`src/rtl/rf_pkg.sv`:
```
// Shared definitions for the operand-fetch stage in front of the 16x16 register file.
// Holds the BITS/ADDR defaults, the 2-bit fetch FSM encoding and the operand-select enum.
package rf_pkg;

  localparam int unsigned BitsDefault = 16;
  localparam int unsigned AddrDefault = 4;

  typedef enum logic [1:0] {
    StIdle  = 2'd0,
    StFetch = 2'd1,
    StRetry = 2'd2,
    StValid = 2'd3
  } of_state_e;

  typedef enum logic [1:0] {
    SelZero = 2'd0,
    SelRf   = 2'd1,
    SelByp  = 2'd2,
    SelWb   = 2'd3
  } op_sel_e;

endpackage

```
`src/rtl/rf_hazard_cmp.sv`:
```
// Per-operand writeback hazard compare and operand select.
// Ports:
//   use_i       operand is actually read
//   rs_i        source register address being compared
//   wb_we_i     writeback enable
//   wb_wa_i     writeback address
//   wb_wd_i     writeback data
//   byp_vld_i   a bypass value was latched during the issue cycle
//   byp_data_i  latched bypass value
//   rf_rd_i     registered register-file read data
//   hit_o       writeback in this cycle targets the operand
//   op_o        selected operand: zero if unused, else wb > bypass > register file
module rf_hazard_cmp
  import rf_pkg::*;
#(
  parameter int unsigned BITS = BitsDefault,
  parameter int unsigned ADDR = AddrDefault
) (
  input  logic            use_i,
  input  logic [ADDR-1:0] rs_i,
  input  logic            wb_we_i,
  input  logic [ADDR-1:0] wb_wa_i,
  input  logic [BITS-1:0] wb_wd_i,
  input  logic            byp_vld_i,
  input  logic [BITS-1:0] byp_data_i,
  input  logic [BITS-1:0] rf_rd_i,
  output logic            hit_o,
  output logic [BITS-1:0] op_o
);

  op_sel_e sel;

  assign hit_o = use_i & wb_we_i & (wb_wa_i == rs_i);

  always_comb begin
    if (!use_i) begin
      sel = SelZero;
    end else if (hit_o) begin
      sel = SelWb;
    end else if (byp_vld_i) begin
      sel = SelByp;
    end else begin
      sel = SelRf;
    end
  end

  always_comb begin
    op_o = '0;
    unique case (sel)
      SelZero: op_o = '0;
      SelRf:   op_o = rf_rd_i;
      SelByp:  op_o = byp_data_i;
      SelWb:   op_o = wb_wd_i;
      default: op_o = '0;
    endcase
  end

endmodule

```
`src/rtl/operand_fetch.sv`:
```
// Operand-fetch stage: accepts decoded instructions, reads the register file (1-cycle
// registered read), resolves read-after-write hazards against writeback and presents
// operands to execute. One instruction per two cycles, accept -> out_valid in 2 cycles.
// Ports:
//   clk, rstn                clock, asynchronous active-low reset
//   in_valid/in_ready        instruction handshake; in_rs1/2, in_use1/2, in_rd fields
//   rf_re1/2, rf_ra1/2       register-file read enables / addresses (addresses hold when idle)
//   rf_rd1/2                 register-file read data, one cycle after the read
//   wb_we, wb_wa, wb_wd      writeback port (same write as the register file sees)
//   out_valid/out_ready      operand handshake; out_op1/2, out_rd
// Build option OPERAND_FETCH_BYPASS_EN: forward hazarded writes instead of re-reading.
// Without it a hazard sends the FSM through RETRY to repeat the read.
module operand_fetch
  import rf_pkg::*;
#(
  parameter int unsigned BITS = BitsDefault,
  parameter int unsigned ADDR = AddrDefault
) (
  input  logic            clk,
  input  logic            rstn,
  input  logic            in_valid,
  output logic            in_ready,
  input  logic [ADDR-1:0] in_rs1,
  input  logic [ADDR-1:0] in_rs2,
  input  logic            in_use1,
  input  logic            in_use2,
  input  logic [ADDR-1:0] in_rd,
  output logic            rf_re1,
  output logic            rf_re2,
  output logic [ADDR-1:0] rf_ra1,
  output logic [ADDR-1:0] rf_ra2,
  input  logic [BITS-1:0] rf_rd1,
  input  logic [BITS-1:0] rf_rd2,
  input  logic            wb_we,
  input  logic [ADDR-1:0] wb_wa,
  input  logic [BITS-1:0] wb_wd,
  output logic            out_valid,
  input  logic            out_ready,
  output logic [BITS-1:0] out_op1,
  output logic [BITS-1:0] out_op2,
  output logic [ADDR-1:0] out_rd
);

  of_state_e       state_q, state_d;
  logic [ADDR-1:0] rs1_q, rs1_d, rs2_q, rs2_d, rd_q, rd_d;
  logic            use1_q, use1_d, use2_q, use2_d;
  logic [BITS-1:0] out_op1_q, out_op1_d, out_op2_q, out_op2_d;
  logic [ADDR-1:0] out_rd_q, out_rd_d;

  logic            accept;
  logic            cmp_use1, cmp_use2;
  logic [ADDR-1:0] cmp_rs1, cmp_rs2;
  logic            hit1, hit2;
  logic [BITS-1:0] op1_cap, op2_cap;
  logic            byp_vld1, byp_vld2;
  logic [BITS-1:0] byp_dat1, byp_dat2;

`ifdef OPERAND_FETCH_BYPASS_EN
  logic            byp_vld1_q, byp_vld1_d, byp_vld2_q, byp_vld2_d;
  logic [BITS-1:0] byp_dat1_q, byp_dat1_d, byp_dat2_q, byp_dat2_d;
  assign byp_vld1 = byp_vld1_q;
  assign byp_vld2 = byp_vld2_q;
  assign byp_dat1 = byp_dat1_q;
  assign byp_dat2 = byp_dat2_q;
`else
  // Issue-cycle hazard seen; forces a RETRY once FETCH is reached.
  logic haz_q, haz_d;
  assign byp_vld1 = 1'b0;
  assign byp_vld2 = 1'b0;
  assign byp_dat1 = '0;
  assign byp_dat2 = '0;
`endif

  assign in_ready  = (state_q == StIdle) | ((state_q == StValid) & out_ready);
  assign accept    = in_valid & in_ready;
  assign out_valid = (state_q == StValid);
  assign out_op1   = out_op1_q;
  assign out_op2   = out_op2_q;
  assign out_rd    = out_rd_q;

  // Reads issue on accept (fresh fields) or in RETRY (latched fields).
  assign rf_re1 = accept ? in_use1 : ((state_q == StRetry) & use1_q);
  assign rf_re2 = accept ? in_use2 : ((state_q == StRetry) & use2_q);
  assign rf_ra1 = accept ? in_rs1 : rs1_q;
  assign rf_ra2 = accept ? in_rs2 : rs2_q;

  // The comparators look at whatever is issuing this cycle, else at the latched operand.
  assign cmp_use1 = accept ? in_use1 : use1_q;
  assign cmp_use2 = accept ? in_use2 : use2_q;
  assign cmp_rs1  = accept ? in_rs1 : rs1_q;
  assign cmp_rs2  = accept ? in_rs2 : rs2_q;

  rf_hazard_cmp #(.BITS(BITS), .ADDR(ADDR)) u_cmp1 (
    .use_i      (cmp_use1),
    .rs_i       (cmp_rs1),
    .wb_we_i    (wb_we),
    .wb_wa_i    (wb_wa),
    .wb_wd_i    (wb_wd),
    .byp_vld_i  (byp_vld1),
    .byp_data_i (byp_dat1),
    .rf_rd_i    (rf_rd1),
    .hit_o      (hit1),
    .op_o       (op1_cap)
  );

  rf_hazard_cmp #(.BITS(BITS), .ADDR(ADDR)) u_cmp2 (
    .use_i      (cmp_use2),
    .rs_i       (cmp_rs2),
    .wb_we_i    (wb_we),
    .wb_wa_i    (wb_wa),
    .wb_wd_i    (wb_wd),
    .byp_vld_i  (byp_vld2),
    .byp_data_i (byp_dat2),
    .rf_rd_i    (rf_rd2),
    .hit_o      (hit2),
    .op_o       (op2_cap)
  );

  always_comb begin
    state_d   = state_q;
    rs1_d     = rs1_q;
    rs2_d     = rs2_q;
    use1_d    = use1_q;
    use2_d    = use2_q;
    rd_d      = rd_q;
    out_op1_d = out_op1_q;
    out_op2_d = out_op2_q;
    out_rd_d  = out_rd_q;
`ifdef OPERAND_FETCH_BYPASS_EN
    byp_vld1_d = byp_vld1_q;
    byp_vld2_d = byp_vld2_q;
    byp_dat1_d = byp_dat1_q;
    byp_dat2_d = byp_dat2_q;
`else
    haz_d = haz_q;
`endif

    if (accept) begin
      rs1_d  = in_rs1;
      rs2_d  = in_rs2;
      use1_d = in_use1;
      use2_d = in_use2;
      rd_d   = in_rd;
`ifdef OPERAND_FETCH_BYPASS_EN
      byp_vld1_d = hit1;
      byp_vld2_d = hit2;
      byp_dat1_d = wb_wd;
      byp_dat2_d = wb_wd;
`else
      haz_d = hit1 | hit2;
`endif
    end

    unique case (state_q)
      StIdle: begin
        if (accept) state_d = StFetch;
      end
      StFetch: begin
`ifdef OPERAND_FETCH_BYPASS_EN
        out_op1_d = op1_cap;
        out_op2_d = op2_cap;
        out_rd_d  = rd_q;
        state_d   = StValid;
`else
        if (haz_q | hit1 | hit2) begin
          state_d = StRetry;
        end else begin
          out_op1_d = op1_cap;
          out_op2_d = op2_cap;
          out_rd_d  = rd_q;
          state_d   = StValid;
        end
`endif
      end
      StRetry: begin
`ifndef OPERAND_FETCH_BYPASS_EN
        haz_d = hit1 | hit2;
`endif
        state_d = StFetch;
      end
      StValid: begin
        if (out_ready) state_d = in_valid ? StFetch : StIdle;
      end
      default: state_d = StIdle;
    endcase
  end

  always_ff @(posedge clk or negedge rstn) begin
    if (!rstn) begin
      state_q   <= StIdle;
      rs1_q     <= '0;
      rs2_q     <= '0;
      use1_q    <= 1'b0;
      use2_q    <= 1'b0;
      rd_q      <= '0;
      out_op1_q <= '0;
      out_op2_q <= '0;
      out_rd_q  <= '0;
`ifdef OPERAND_FETCH_BYPASS_EN
      byp_vld1_q <= 1'b0;
      byp_vld2_q <= 1'b0;
      byp_dat1_q <= '0;
      byp_dat2_q <= '0;
`else
      haz_q <= 1'b0;
`endif
    end else begin
      state_q   <= state_d;
      rs1_q     <= rs1_d;
      rs2_q     <= rs2_d;
      use1_q    <= use1_d;
      use2_q    <= use2_d;
      rd_q      <= rd_d;
      out_op1_q <= out_op1_d;
      out_op2_q <= out_op2_d;
      out_rd_q  <= out_rd_d;
`ifdef OPERAND_FETCH_BYPASS_EN
      byp_vld1_q <= byp_vld1_d;
      byp_vld2_q <= byp_vld2_d;
      byp_dat1_q <= byp_dat1_d;
      byp_dat2_q <= byp_dat2_d;
`else
      haz_q <= haz_d;
`endif
    end
  end

endmodule

```
`config.mk`:
```
export PLATFORM = ihp-sg13g2
export DESIGN_NAME = operand_fetch
export DESIGN_NICKNAME = d
export VERILOG_FILES = /design/src/rtl/rf_pkg.sv /design/src/rtl/rf_hazard_cmp.sv /design/src/rtl/operand_fetch.sv
export SDC_FILE = /design/constraint.sdc
export NUM_CORES = 1
export LEC_CHECK = 0
export BUFFER_PORTS_ARGS = -buffer_cell sg13g2_buf_2
export CAP_MARGIN = 20
export CORE_UTILIZATION = 30
export CTS_CLUSTER_DIAMETER = 100
export DETAILED_ROUTE_END_ITERATION = 10
export GPL_TIMING_DRIVEN = 0
export HOLD_SLACK_MARGIN = 0.08
export SYNTH_ARGS = -nofsm -noshare
export SYNTH_HDL_FRONTEND = slang
export SYNTH_SLANG_ARGS = --single-unit
```
`constraint.sdc`:
```
create_clock -name clk -period 2.2 [get_ports clk]
set_input_delay 0 -clock clk [delete_from_list [all_inputs] [get_ports clk]]
set_output_delay 0 -clock clk [all_outputs]
set_load 0.005 [all_outputs]
```
## Word-level counts from Yosys, hierarchy flattened

Cells that the tools add are included.

| cells by class | value |
|---|---|
| reduce and logical (&&, ||, !) cells | 8 |
| eq/ne operators | 13 |
| bitwise gates (word level) | 13 |
| muxes and demuxes | 19 |

Operator list:

| cell | count |
|---|---|
| 16-bit case mux with 3 select lines | 2 |
| 2-bit equality test (second input constant) | 6 |
| 2-bit 2-to-1 mux | 6 |
| 1-bit bitwise AND | 8 |
| 4-bit equality test | 2 |
| 1-bit 2-to-1 mux | 8 |
| 4-bit 2-to-1 mux | 2 |
| 2-bit case mux with 4 select lines | 1 |
| 2-bit by 1-bit equality test with 1-bit output (second input constant) | 3 |
| 2-bit zero test | 3 |
| 1-bit bitwise OR | 4 |
| 2-bit AND reduction | 2 |
| 2-bit OR reduction | 2 |
| 2-bit by 1-bit != test with 1-bit output (second input constant) | 1 |
| 2-bit != test (second input constant) | 1 |
| 2-bit nonzero test | 1 |
| 1-bit NOT | 1 |

| storage, ports and cells | value |
|---|---|
| flip-flop bits (word level) | 53 |
| word-level logic and storage cells | 63 |

## Depth between registers and ports, before layout

Gate-level depths: netlist of the first run.

| logic depth | value |
|---|---|
| word-level depth | 12 |
| mapped depth | 13 |

## Modules after synthesis

From an unflattened synthesis of the first run, not the netlist that was laid out.

| second synthesis, totals | value |
|---|---|
| cells, all modules | 348 |
| area total of the unflattened synthesis | 6,515.3 um^2 |

By module, submodules not included:

| module | seq. area each (um^2) | times used | area an instance (um^2) | cells each |
|---|---|---|---|---|
| operand_fetch | 2,596.4 | 1 | 4,704.7 | 216 |
| rf_hazard_cmp | 0.0 | 2 | 905.3 | 66 |

## Least setup slack after synthesis of the first run

OpenSTA, ideal clock, no wires.

| path | value |
|---|---|
| kind | register to register |
| start | reg state_q[0] |
| end | reg out_op1_q[7], in the netlist out_op1[7] |
| buffers on the path | 4 |
| arrival time | 1.585 ns |
| required time | 2.081 ns |
| clock period less this slack | 1.704 ns |
| cell stages (with the launch flop) | 14 |
| setup slack | 0.496 ns |
| path through | dfrbpq_1 > nand3_1 > a21o_1 > buf_4 > nand2b_2 > o21ai_1 > buf_4 > inv_4 > nand4_1 > nor4_2 > nor4_2 > buf_8 > buf_16 > mux2_1 |

| between the ends | value |
|---|---|
| cells in the longest elaborated chain, start to end | 12 |
| elaborated cells on any way between the ends | 28 |
| those cells by class | eq/ne (7); mux (7); bitwise (10); reduce/logical (4) |

Ends and longest elaborated chain:

| item | line | RTL |
|---|---|---|
| start, declared | operand_fetch.sv:44 | `of_state_e state_q, state_d;` |
| start signal, assigned | operand_fetch.sv:190 | `state_q <= StIdle;` |
| start signal, assigned | operand_fetch.sv:208 | `state_q <= state_d;` |
| 2-bit equality test | operand_fetch.sv:74 | `assign in_ready = (state_q == StIdle) \| ((state_q == StValid) & out_ready);` |
| 1-bit bitwise AND | operand_fetch.sv:74 |  |
| 1-bit bitwise OR * | operand_fetch.sv:74 |  |
| 1-bit bitwise AND * | operand_fetch.sv:75 | `assign accept = in_valid & in_ready;` |
| 1-bit 2-to-1 mux * | n/a |  |
| net cmp_use1 | operand_fetch.sv:51 | `logic cmp_use1, cmp_use2;` |
| 1-bit bitwise AND (2 in series) | rf_hazard_cmp.sv:33 | `assign hit_o = use_i & wb_we_i & (wb_wa_i == rs_i);` |
| 2-bit 2-to-1 mux | rf_hazard_cmp.sv:38 | `end else if (hit_o) begin` |
| 2-bit 2-to-1 mux | rf_hazard_cmp.sv:36 | `if (!use_i) begin` |
| 2-bit equality test / 2-bit zero test (equally long branches) | rf_hazard_cmp.sv:49 | `unique case (sel)` |
| 2-bit OR reduction (no line) | n/a |  |
| 16-bit case mux with 3 select lines | rf_hazard_cmp.sv:49 |  |
| end signal, assigned | operand_fetch.sv:214 | `out_op1_q <= out_op1_d;` |
| end, declared | operand_fetch.sv:47 | `logic [BITS-1:0] out_op1_q, out_op1_d, out_op2_q, out_op2_d;` |

The timed path passes the listed nets; every way through them passes the cells marked *.
A chain may end at the register's enable or synchronous reset.

## Worst setup path in the final report of the first run

| path | value |
|---|---|
| start | reg state_q[1] |
| end | reg out_op1_q[6], in the netlist out_op1[6] |

| between the ends | value |
|---|---|
| cells in the longest elaborated chain, start to end | 12 |
| elaborated cells on any way between the ends | 28 |
| those cells by class | eq/ne (7); mux (7); bitwise (10); reduce/logical (4) |

Ends and longest elaborated chain:

| item | line |
|---|---|
| 2-bit equality test | operand_fetch.sv:74 |
| 1-bit bitwise AND | operand_fetch.sv:74 |
| 1-bit bitwise OR | operand_fetch.sv:74 |
| 1-bit bitwise AND | operand_fetch.sv:75 |
| 4-bit 2-to-1 mux / 1-bit 2-to-1 mux (equally long branches) | n/a |
| 4-bit equality test / 1-bit bitwise AND (equally long branches) | rf_hazard_cmp.sv:33 |
| 1-bit bitwise AND | rf_hazard_cmp.sv:33 |
| 2-bit 2-to-1 mux | rf_hazard_cmp.sv:38 |
| 2-bit 2-to-1 mux | rf_hazard_cmp.sv:36 |
| 2-bit equality test / 2-bit zero test (equally long branches) | rf_hazard_cmp.sv:49 |
| 2-bit OR reduction (no line) | n/a |
| 16-bit case mux with 3 select lines | rf_hazard_cmp.sv:49 |

Several ways; a longest one is shown, not always the timed one.

==> results of run 1 <==
[worst max path at each step]
stage / slack [ns] / start / to / cells past startpoint
6_report: 0.13 / state_q[1] / out_op1[6] / 14
5_1_grt: -0.02 / state_q[1] / out_op1[6] / 14
4_1_cts: 0.02 / state_q[0] / out_op1[11] / 12
3_5_place_dp: -0.60 / state_q[0] / out_op1[12] / 14
3_3_place_gp: 0.08 / state_q[0] / out_op1[13] / 9
2_1_floorplan: 0.50 / state_q[0] / out_op1[7] / 13
[per-stage QoR]
step,hold WS (ns),total power (W)
after floorplan,0.07063,0.003169
after global placement,0.1543,0.003706
after detailed placement,0.1665,0.003803
after CTS,0.2432,0.004245
after global routing,0.2776,0.004485
final,0.2918,0.004226
[power groups by stage]
stage / Combinational [W] / Clock, W / Sequential [W]
2_1_floorplan: 0.00110 / 0 / 0.00207
3_3_place_gp: 0.00163 / 0 / 0.00208
3_5_place_dp: 0.00172 / 0 / 0.00208
4_1_cts: 0.00178 / 0.000390 / 0.00207
5_1_grt: 0.00195 / 0.000428 / 0.00211
6_report: 0.00178 / 0.000371 / 0.00207
[registers in the layout, summed over array words and instances (netlist names)]
name / flops
rs2_q: 4
out_op1: 16
use2_q: 1
out_rd: 4
use1_q: 1
haz_q: 1
rs1_q: 4
rd_q: 4
out_op2: 16
state_q: 2
[cell usage in the layout (no fill, tap or decap), types with 3 or more instances in the layout]
cell,count
buf_2,108
dfrbpq_1,52
mux2_1,48
dlygate4sd3_1,48
inv_1,41
nor3_1,32
buf_1,23
buf_4,14
o21ai_1,9
nor2b_1,8
xor2_1,6
nor4_2,3
buf_8,3
buf_16,3
[tightest hold or removal path, stage by stage]
cell           delay [ns]
dlygate4sd3_1        0.36
buf_2                0.09
a21oi_1              0.05
[kinds of logic (layout without fill, tap and decap cells)]
family | after synthesis | after routing
xor+xnor | 6 | 6
flops | 53 | 53
simple gates | 55 | 55
buf+inv | 52 | 242
mux | 48 | 48
compound gates | 15 | 15
[layout make-up]
cell class | instances | area (sq um)
multi-input combinational | 124 | 1651
timing repair buffer | 178 | 1970
buffer | 12 | 239.5
sequential | 53 | 2598
inverter | 40 | 225.0
clock buffer | 9 | 130.6
clock inverter | 3 | 16.33
fill | 882 | 8265
[routing by layer]
metal	GRT usage [%]	up-vias
Metal5	0	-
Metal4	0	2
Metal3	9.558	20
Metal2	15.49	950
Metal1	-	1180
[repair_timing]
action,CTS,global route
resized for setup,8,6
hold buffers,48,0
pin swaps,2,4
hold endpoints to repair,48,0
setup endpoints to repair,36,26
setup buffers,3,4
==> reports/qor.txt, run 1 <==
status -> finished, final reports clean
CTS H-tree lvls -> 3
Compound-Gate Fraction of Synth Area -> 3.156%
Max IR drop VDD -> 6624 uV
Int Power -> 0.003192 W
vias in the first global route -> 2,392
Starting Density -> 31.21%
IO buf count -> 102
IO Pins -> 119
diode count -> 0
post-placement worst setup slack -> -0.5974 ns
max frequency -> 484.0 MHz
largest net degree at the start of global routing -> 9
most frequent cell after synthesis -> dfrbpq_1
critical register-to-register path startpoint -> state_q[1]
register share of total power -> 49.0%
Iteration-0 DRC Markers -> 82
Primary FF master, synth -> dfrbpq_1
fin util -> 45.25%
TNS Setup -> 0 ns
DP Area -> 5790 sq um
core area -> 15,100 sq um
post-synthesis mux area share -> 18.48%
slowest CP cell -> dfrbpq_1
CP required -> 2.32 ns
gp weighted congestion -> 0.5073
tap cells -> 0
DRT Pass-1 Iters -> 4
power per standard cell area -> 618.6 nW/um^2
DIE AREA -> 25,700 sq um
synthesized instance count -> 229
syn nets -> 300
Hold Path Class -> in -> reg
Warnings, synthesis -> 1
CP Cell Sequence -> nand3_1 -> a21oi_2 -> buf_4 -> buf_1 -> mux2_1 -> xor2_1 -> nor4_2 -> buf_2 -> nor4_2 -> buf_8 -> buf_8 -> buf_16 -> buf_2 -> mux2_1
crit-path max cell delay -> 0.22 ns
CTS Buf Count -> 9
CTS tree -> built
Root Driver -> buf_4
synth-to-layout area growth -> 44.98%
Hold Vio Cnt, Final -> 0
clock latency on the worst-skew pair -> 0.24 ns
final WL -> 11.38 mm
top-area cell type share of the netlist area -> 55.10%
Data arrival, critical path -> 2.19 ns
WL Metal4 -> 84 um
vias per cell -> 5.136
Comb pwr share -> 42.2%
CTS clk-pin slew, worst paths -> 0.05 ns
post-synth top area cell -> dfrbpq_1
Reg-to-Reg End -> out_op1[6]
Avg Inst Size Synth -> 20.58 sq um
R2R setup slack -> 0.13 ns
Clock Power Share -> 8.8%
dominant cells by area after synthesis -> dfrbpq_1, mux2_1, nor3_1
XOR/XNOR Fraction of Synth Area -> 1.848%
Synth Register Bits -> 53
synth unique cells -> 25
Rows -> 32
Top Layer Used -> Metal5
share of cells above drive strength 1 -> 32.70%
Setup Skew -> 0.005221 ns
Endpoint, Worst Hold -> state_q[1]
GRT Total Usage -> 6.087%
Post-DRT Antenna Nets -> 0
Sw Ratio -> 24.44%
hold path cells -> 3
Chip Width -> 160.3 um
max-fanout violation count -> 0
WL Metal2 -> 6.335 mm
fin crit period -> 2.066 ns
Max-Cap Viols -> 0
chip height -> 160.3 um
simple-gate share of the synthesized area -> 11.55%
Buf+Inv Stages, Crit Path -> 7
Finish-stage setup viols -> 0
drc violations -> 0
Post-synth top cells -> dfrbpq_1, mux2_1, inv_1, nor3_1, o21ai_1
CP Max Fanout -> 8
Pleak -> 573.3 nW
cell family with most CP delay -> buffers and inverters
largest family of logic cells by synthesized area -> multiplexers
Inst Count DP -> 352
clock net sink count -> 53
Clock Tree Buf Depth -> 2
r2r worst-path depth -> 14
Overflow after GRT -> 0
Metal3 WL post-DR -> 4.955 mm
Hold Crit Start -> out_ready
Nets -> 489
DR WL/cell -> 27.15 um
crit share post-route -> 93.91%
first-pass GRT wire length -> 17.29 mm
Worst slew margin -> 89.40%
startpoint types -> flip-flop
initial antenna violation count -> 0
Final Non-Filler Cells -> 419
CP Capture Type -> flip-flop
via count -> 2,152
final worst setup slack -> 0.1340 ns
Slew @ Worst Pin -> 0.2657 ns
DPL Wire Length -> 8.482 mm
fin. max-slew vios -> 0
mapped cell area -> 4712 sq um
fin area -> 6831 sq um
post-synthesis sequential area ratio -> 55.10%
net switching power -> 0.001033 W
Setup CP Type -> reg -> reg
No activity file was read; power rests on OpenSTA's default activity.
==> run 2: changes to the inputs <==
--- a/config.mk
+++ b/config.mk
@@ -7,11 +7,12 @@
 export LEC_CHECK = 0
 export BUFFER_PORTS_ARGS = -buffer_cell sg13g2_buf_2
 export CAP_MARGIN = 20
-export CORE_UTILIZATION = 30
+export CORE_UTILIZATION = 49
 export CTS_CLUSTER_DIAMETER = 100
 export DETAILED_ROUTE_END_ITERATION = 10
 export GPL_TIMING_DRIVEN = 0
 export HOLD_SLACK_MARGIN = 0.08
+export PLACE_DENSITY = 0.81
 export SYNTH_ARGS = -nofsm -noshare
 export SYNTH_HDL_FRONTEND = slang
 export SYNTH_SLANG_ARGS = --single-unit
==> run 2 against run 1 <==
Net effect: maximum frequency about the same; core utilization up 29 points; sequential share of layout area up 0.17 points; sequential power about the same; via count up 5.9%; die area down 31%; cell count down 0.72%; non-clock buffer count down 3; setup slack better by 0.0013 ns; combinational power about the same; hold slack worse by 0.20 ns; largest cell class unchanged; largest power group unchanged.
==> reports/qor.txt, run 2 (synthesis results as in run 1) <==
PnR Total Power -> 0.004243 W
IO buf count -> 102
IO Pins -> 119
DIE AREA -> 17,710 sq um
Setup Skew -> 0.008336 ns
Max IR drop VDD -> 5316 uV
vias per cell -> 5.478
CP required -> 2.32 ns
crit share post-route -> 93.85%
CTS tree -> built
share of cells above drive strength 1 -> 33.41%
drc violations -> 0
startpoint types -> flip-flop
first-pass GRT wire length -> 17.63 mm
GRT Max-Usage Layer -> Metal2
Fill cells -> 384
Overflow after GRT -> 0
Sequential cell area -> 2598 sq um
net switching power -> 0.001053 W
GRT Total Usage -> 9.203%
status -> finished, final reports clean
DRT Pass-1 Iters -> 4
Hold Path Class -> in -> async
multi-input logic area -> 1653 sq um
CTS H-tree lvls -> 3
clock latency on the worst-skew pair -> 0.24 ns
grt Metal4 use -> 0.1594%
vias in the first global route -> 2,413
Setup CP Type -> reg -> reg
chip height -> 133.1 um
CTS Buf Count -> 9
Metal3 WL post-DR -> 4.463 mm
DR WL/cell -> 27.13 um
Hold Vio Cnt, Final -> 0
TNS Setup -> 0 ns
max frequency -> 484.3 MHz
CP Max Fanout -> 8
Finish-stage setup viols -> 0
clock net sink count -> 53
Clock Power Share -> 8.6%
Nets -> 486
gp weighted congestion -> 0.5242
power per standard cell area -> 623.9 nW/um^2
WL Metal2 -> 6.476 mm
final WL -> 11.29 mm
WL Metal4 -> 348 um
fin util -> 73.85%
Comb pwr share -> 42.3%
most frequent cells in the layout -> buf_2, dfrbpq_1, dlygate4sd3_1, mux2_1, inv_1
Iteration-0 DRC Markers -> 135
Post-DRT Antenna Nets -> 0
fin crit period -> 2.065 ns
Rows -> 25
largest net degree at the start of global routing -> 9
Metal2 usage -> 25.54%
Chip Width -> 133.1 um
core area -> 9208 sq um
diode count -> 0
Int Power -> 0.003189 W
CTS clk-pin slew, worst paths -> 0.05 ns
Sw Ratio -> 24.82%
max-fanout violation count -> 0
Metal3 Track Usage GR -> 12.73%
register share of total power -> 49.1%
fin. max-slew vios -> 0
Clock Tree Buf Depth -> 2
synth-to-layout area growth -> 44.32%
Starting Density -> 51.17%
Data arrival, critical path -> 2.18 ns
commonest non-fill, non-tap cell in the layout -> buf_2
tap cells -> 0
Max-Cap Viols -> 0
CP Capture Type -> flip-flop
Root Driver -> buf_4
Pleak -> 214.1 nW
Worst slew margin -> 90.33%
Slew @ Worst Pin -> 0.2425 ns
initial antenna violation count -> 0
via count -> 2,279
DPL Wire Length -> 7.899 mm
## run 2: cell types whose count changed in the layout (fill, tap and decap cells not counted), sizes merged
| cell | previous run | this run |
|---|---|---|
| buf | 151 | 148 |
## run 2: path summary, 6_finish.rpt
path | start | endpoint | cells after the start | slack, ns
min | rstn | state_q[0] | 2 | 0.1
max reg2reg | state_q[1] | out_op1[1] | 13 | 0.14
min reg2reg | out_op2[12] | out_op2[12] | 1 | 0.32
min in group clk | wb_we | out_op2[0] | 6 | 0.29
max | state_q[1] | out_op1[1] | 13 | 0.14
max in group asynchronous | rstn | out_rd[2] | 4 | 1.54
## run 2: cell type report
cell class                 instances  share of cell area (%)
sequential                        53                   38.21
timing repair buffer             175                   28.50
multi-input combinational        124                   24.31
buffer                            12                   3.522
inverter                          40                   3.308
clock buffer                       9                   1.921
clock inverter                     3                  0.2401
## run 2: per-stage QoR
stage	worst slack (ns)	hold WS [ns]	std cells	area [sq um]
final	0.1353	0.09567	416	6800
after global routing	-0.0004001	0.08407	416	6800
after CTS	0.005225	0.08811	412	6739
after detailed placement	-0.4631	0.1673	350	5775
after global placement	0.1838	0.1559	331	5637
after floorplan	0.4961	0.07063	229	4712
## run 2: critical path: stages, from the launching register on
cell      delay [ns]
dfrbpq_1        0.22
nand3_1         0.13
a21oi_2         0.10
buf_2           0.13
buf_1           0.13
mux2_2          0.22
xor2_1          0.11
nor4_2          0.08
nor4_2          0.15
buf_8           0.12
buf_4           0.15
buf_16          0.10
buf_4           0.12
mux2_1          0.18
## run 2: per-layer routing
metal	vias to the layer above	part of all wire [%]
Metal2	1047	57
Metal5	-	0
Metal3	58	40
Metal4	0	3.1
Metal1	1174	-
## run 2: repair_timing
item | in CTS | in global routing
resized for setup | 7 | 9
pin swaps | 2 | 2
setup endpoints to repair | 35 | 29
hold endpoints to repair | 48 | 0
hold buffers | 48 | 0
setup buffers | 2 | 4
## run 2: power groups by stage
| stage | combinational, W | sequential, W | clock [W] |
|---|---|---|---|
| floorplan | 0.00110 | 0.00207 | 0 |
| global placement | 0.00159 | 0.00208 | 0 |
| detailed placement | 0.00169 | 0.00209 | 0 |
| CTS | 0.00175 | 0.00208 | 0.000374 |
| global route | 0.00195 | 0.00212 | 0.000412 |
| finish | 0.00180 | 0.00208 | 0.000364 |
==> run 3: changes to the inputs <==
--- a/config.mk
+++ b/config.mk
@@ -7,6 +7,7 @@
 export LEC_CHECK = 0
 export BUFFER_PORTS_ARGS = -buffer_cell sg13g2_buf_2
 export CAP_MARGIN = 20
+export CORE_ASPECT_RATIO = 1.4
 export CORE_UTILIZATION = 49
 export CTS_CLUSTER_DIAMETER = 100
 export DETAILED_ROUTE_END_ITERATION = 10
==> run 3 against run 2 <==
Net effect: hold slack improved by 0.014 ns; core utilization barely moved; clock-buffer cell count unchanged; register-to-register slack improved by 0.02 ns; die area grew 0.56%; setup slack better by 0.018 ns; critical path type is now in -> reg; largest cell class unchanged; design area up 1.7%; critical path depth increased by 9.
==> reports/qor.txt, run 3 (synthesis results as in run 1) <==
status -> finished, final reports clean
CTS clk-pin slew, worst paths -> 0.05 ns
Rows -> 30
GRT Total Usage -> 9.108%
Max IR drop VDD -> 4644 uV
Data arrival, critical path -> 2.16 ns
PnR Total Power -> 0.004296 W
commonest non-fill, non-tap cell in the layout -> buf_2
Setup Skew -> 0.006895 ns
fin crit period -> 2.047 ns
vias in the first global route -> 2,331
cell family with most CP delay -> buffers and inverters
Starting Density -> 50.33%
core area -> 9362 sq um
largest net degree at the start of global routing -> 9
DR WL/cell -> 27.30 um
chip height -> 151.0 um
max frequency -> 488.5 MHz
fin area -> 6913 sq um
most used cell along the critical path -> buf_1
Iteration-0 DRC Markers -> 125
via count -> 2,339
Buf+Inv Stages, Crit Path -> 14
crit-path max cell delay -> 0.36 ns
Final Non-Filler Cells -> 426
clock net sink count -> 53
slowest CP cell -> dlygate4sd3_1
vias per cell -> 5.491
most frequent cells in the layout -> buf_2, dfrbpq_1, mux2_1, dlygate4sd3_1, inv_1
CP required -> 2.32 ns
DRT Pass-1 Iters -> 5
clock latency on the worst-skew pair -> 0.24 ns
IO buf count -> 102
Nets -> 496
DIE AREA -> 17,800 sq um
CP Max Fanout -> 7
Worst slew margin -> 89.96%
Hold Path Class -> in -> async
Overflow after GRT -> 0
CP Cell Sequence -> dlygate4sd3_1 -> buf_2 -> nand3_1 -> a21o_1 -> buf_8 -> nand2b_2 -> o21ai_1 -> buf_4 -> inv_2 -> nand4_1 -> nor4_2 -> buf_1 -> buf_1 -> buf_1 -> buf_1 -> buf_1 -> buf_1 -> buf_1 -> buf_1 -> buf_2 -> nor3_1 -> mux2_1
Fill cells -> 375
fin. max-slew vios -> 0
power per standard cell area -> 621.5 nW/um^2
gp weighted congestion -> 0.4932
startpoint types -> input pin
DPL Wire Length -> 8.108 mm
Setup CP Type -> in -> reg
Clock Tree Buf Depth -> 2
Root Driver -> buf_4
DP Area -> 5782 sq um
Max-Cap Viols -> 0
Pleak -> 220.6 nW
Inst Count DP -> 351
fin util -> 73.84%
final WL -> 11.63 mm
final worst setup slack -> 0.1528 ns
Slew @ Worst Pin -> 0.2517 ns
CTS tree -> built
CTS H-tree lvls -> 3
tap cells -> 0
share of cells above drive strength 1 -> 32.16%
R2R setup slack -> 0.16 ns
crit share post-route -> 93.05%
first-pass GRT wire length -> 17.21 mm
IO Pins -> 119
drc violations -> 0
CP Capture Type -> flip-flop
diode count -> 0
CTS Buf Count -> 9
post-placement worst setup slack -> -0.5565 ns
Chip Width -> 117.9 um
Post-DRT Antenna Nets -> 0
initial antenna violation count -> 0
synth-to-layout area growth -> 46.71%
max-fanout violation count -> 0
Hold Vio Cnt, Final -> 0
Finish-stage setup viols -> 0
==> run 3: timing repair <==
item,CTS,global route
pin swaps,4,4
gates resized for setup,10,9
setup buffers,14,4
setup endpoints to repair,35,25
hold endpoints to repair,47,1
hold buffers,47,1
==> run 3: path summary, 6_finish.rpt <==
| path | start | endpoint | cells past startpoint |
|---|---|---|---|
| worst max register to register | state_q[0] | out_op2[1] | 20 |
| min in group clk | wb_we | out_op1[0] | 6 |
| max in group asynchronous | rstn | rd_q[2] | 4 |
| worst min register to register | state_q[1] | state_q[1] | 1 |
| worst max-delay path | out_ready | out_op2[1] | 22 |
| worst min-delay path | rstn | state_q[1] | 2 |
==> run 3: per-stage QoR <==
stage	hold slack (ns)	TNS, ns
finish	0.1094	0
global route	0.1012	-0.005803
CTS	0.08148	0
detailed placement	0.1659	-15.20
global placement	0.1552	0
floorplan	0.07063	0
==> run 3: cell type report <==
class                      count  area [sq um]  area share (%)
buffer                        12         248.6           3.596
clock buffer                   9         130.6           1.890
clock inverter                 3         16.33          0.2362
inverter                      40         225.0           3.255
multi-input combinational    124          1651           23.88
sequential                    53          2600           37.61
timing repair buffer         185          2041           29.53
==> run 3: report_power, final <==
group | internal (W) | switching [W]
sequential | 0.00194 | 0.000142
clock | 0.000155 | 0.000212
combinational | 0.00113 | 0.000716
==> run 3: worst reg2reg max path, stage by stage, from the launching register on <==
cell and delay (ns):
dfrbpq_2 0.21, nand3_1 0.14, a21o_1 0.17, buf_8 0.09
nand2b_2 0.03, o21ai_1 0.05, buf_4 0.08, inv_2 0.03
nand4_1 0.12, nor4_2 0.21, buf_1 0.11, buf_1 0.07
buf_1 0.06, buf_1 0.06, buf_1 0.06, buf_1 0.08
buf_1 0.07, buf_1 0.07, buf_2 0.07, nor3_1 0.04
mux2_1 0.13
==> run 3: routing by layer <==
layer	share of wire, %	routed length, um	vias up	track usage [%]
Metal5	0.034	4	-	0
Metal2	63	7378	1065	28.21
Metal3	33	3818	68	10.68
Metal4	3.7	430	2	0.1651
Metal1	-	-	1204	-
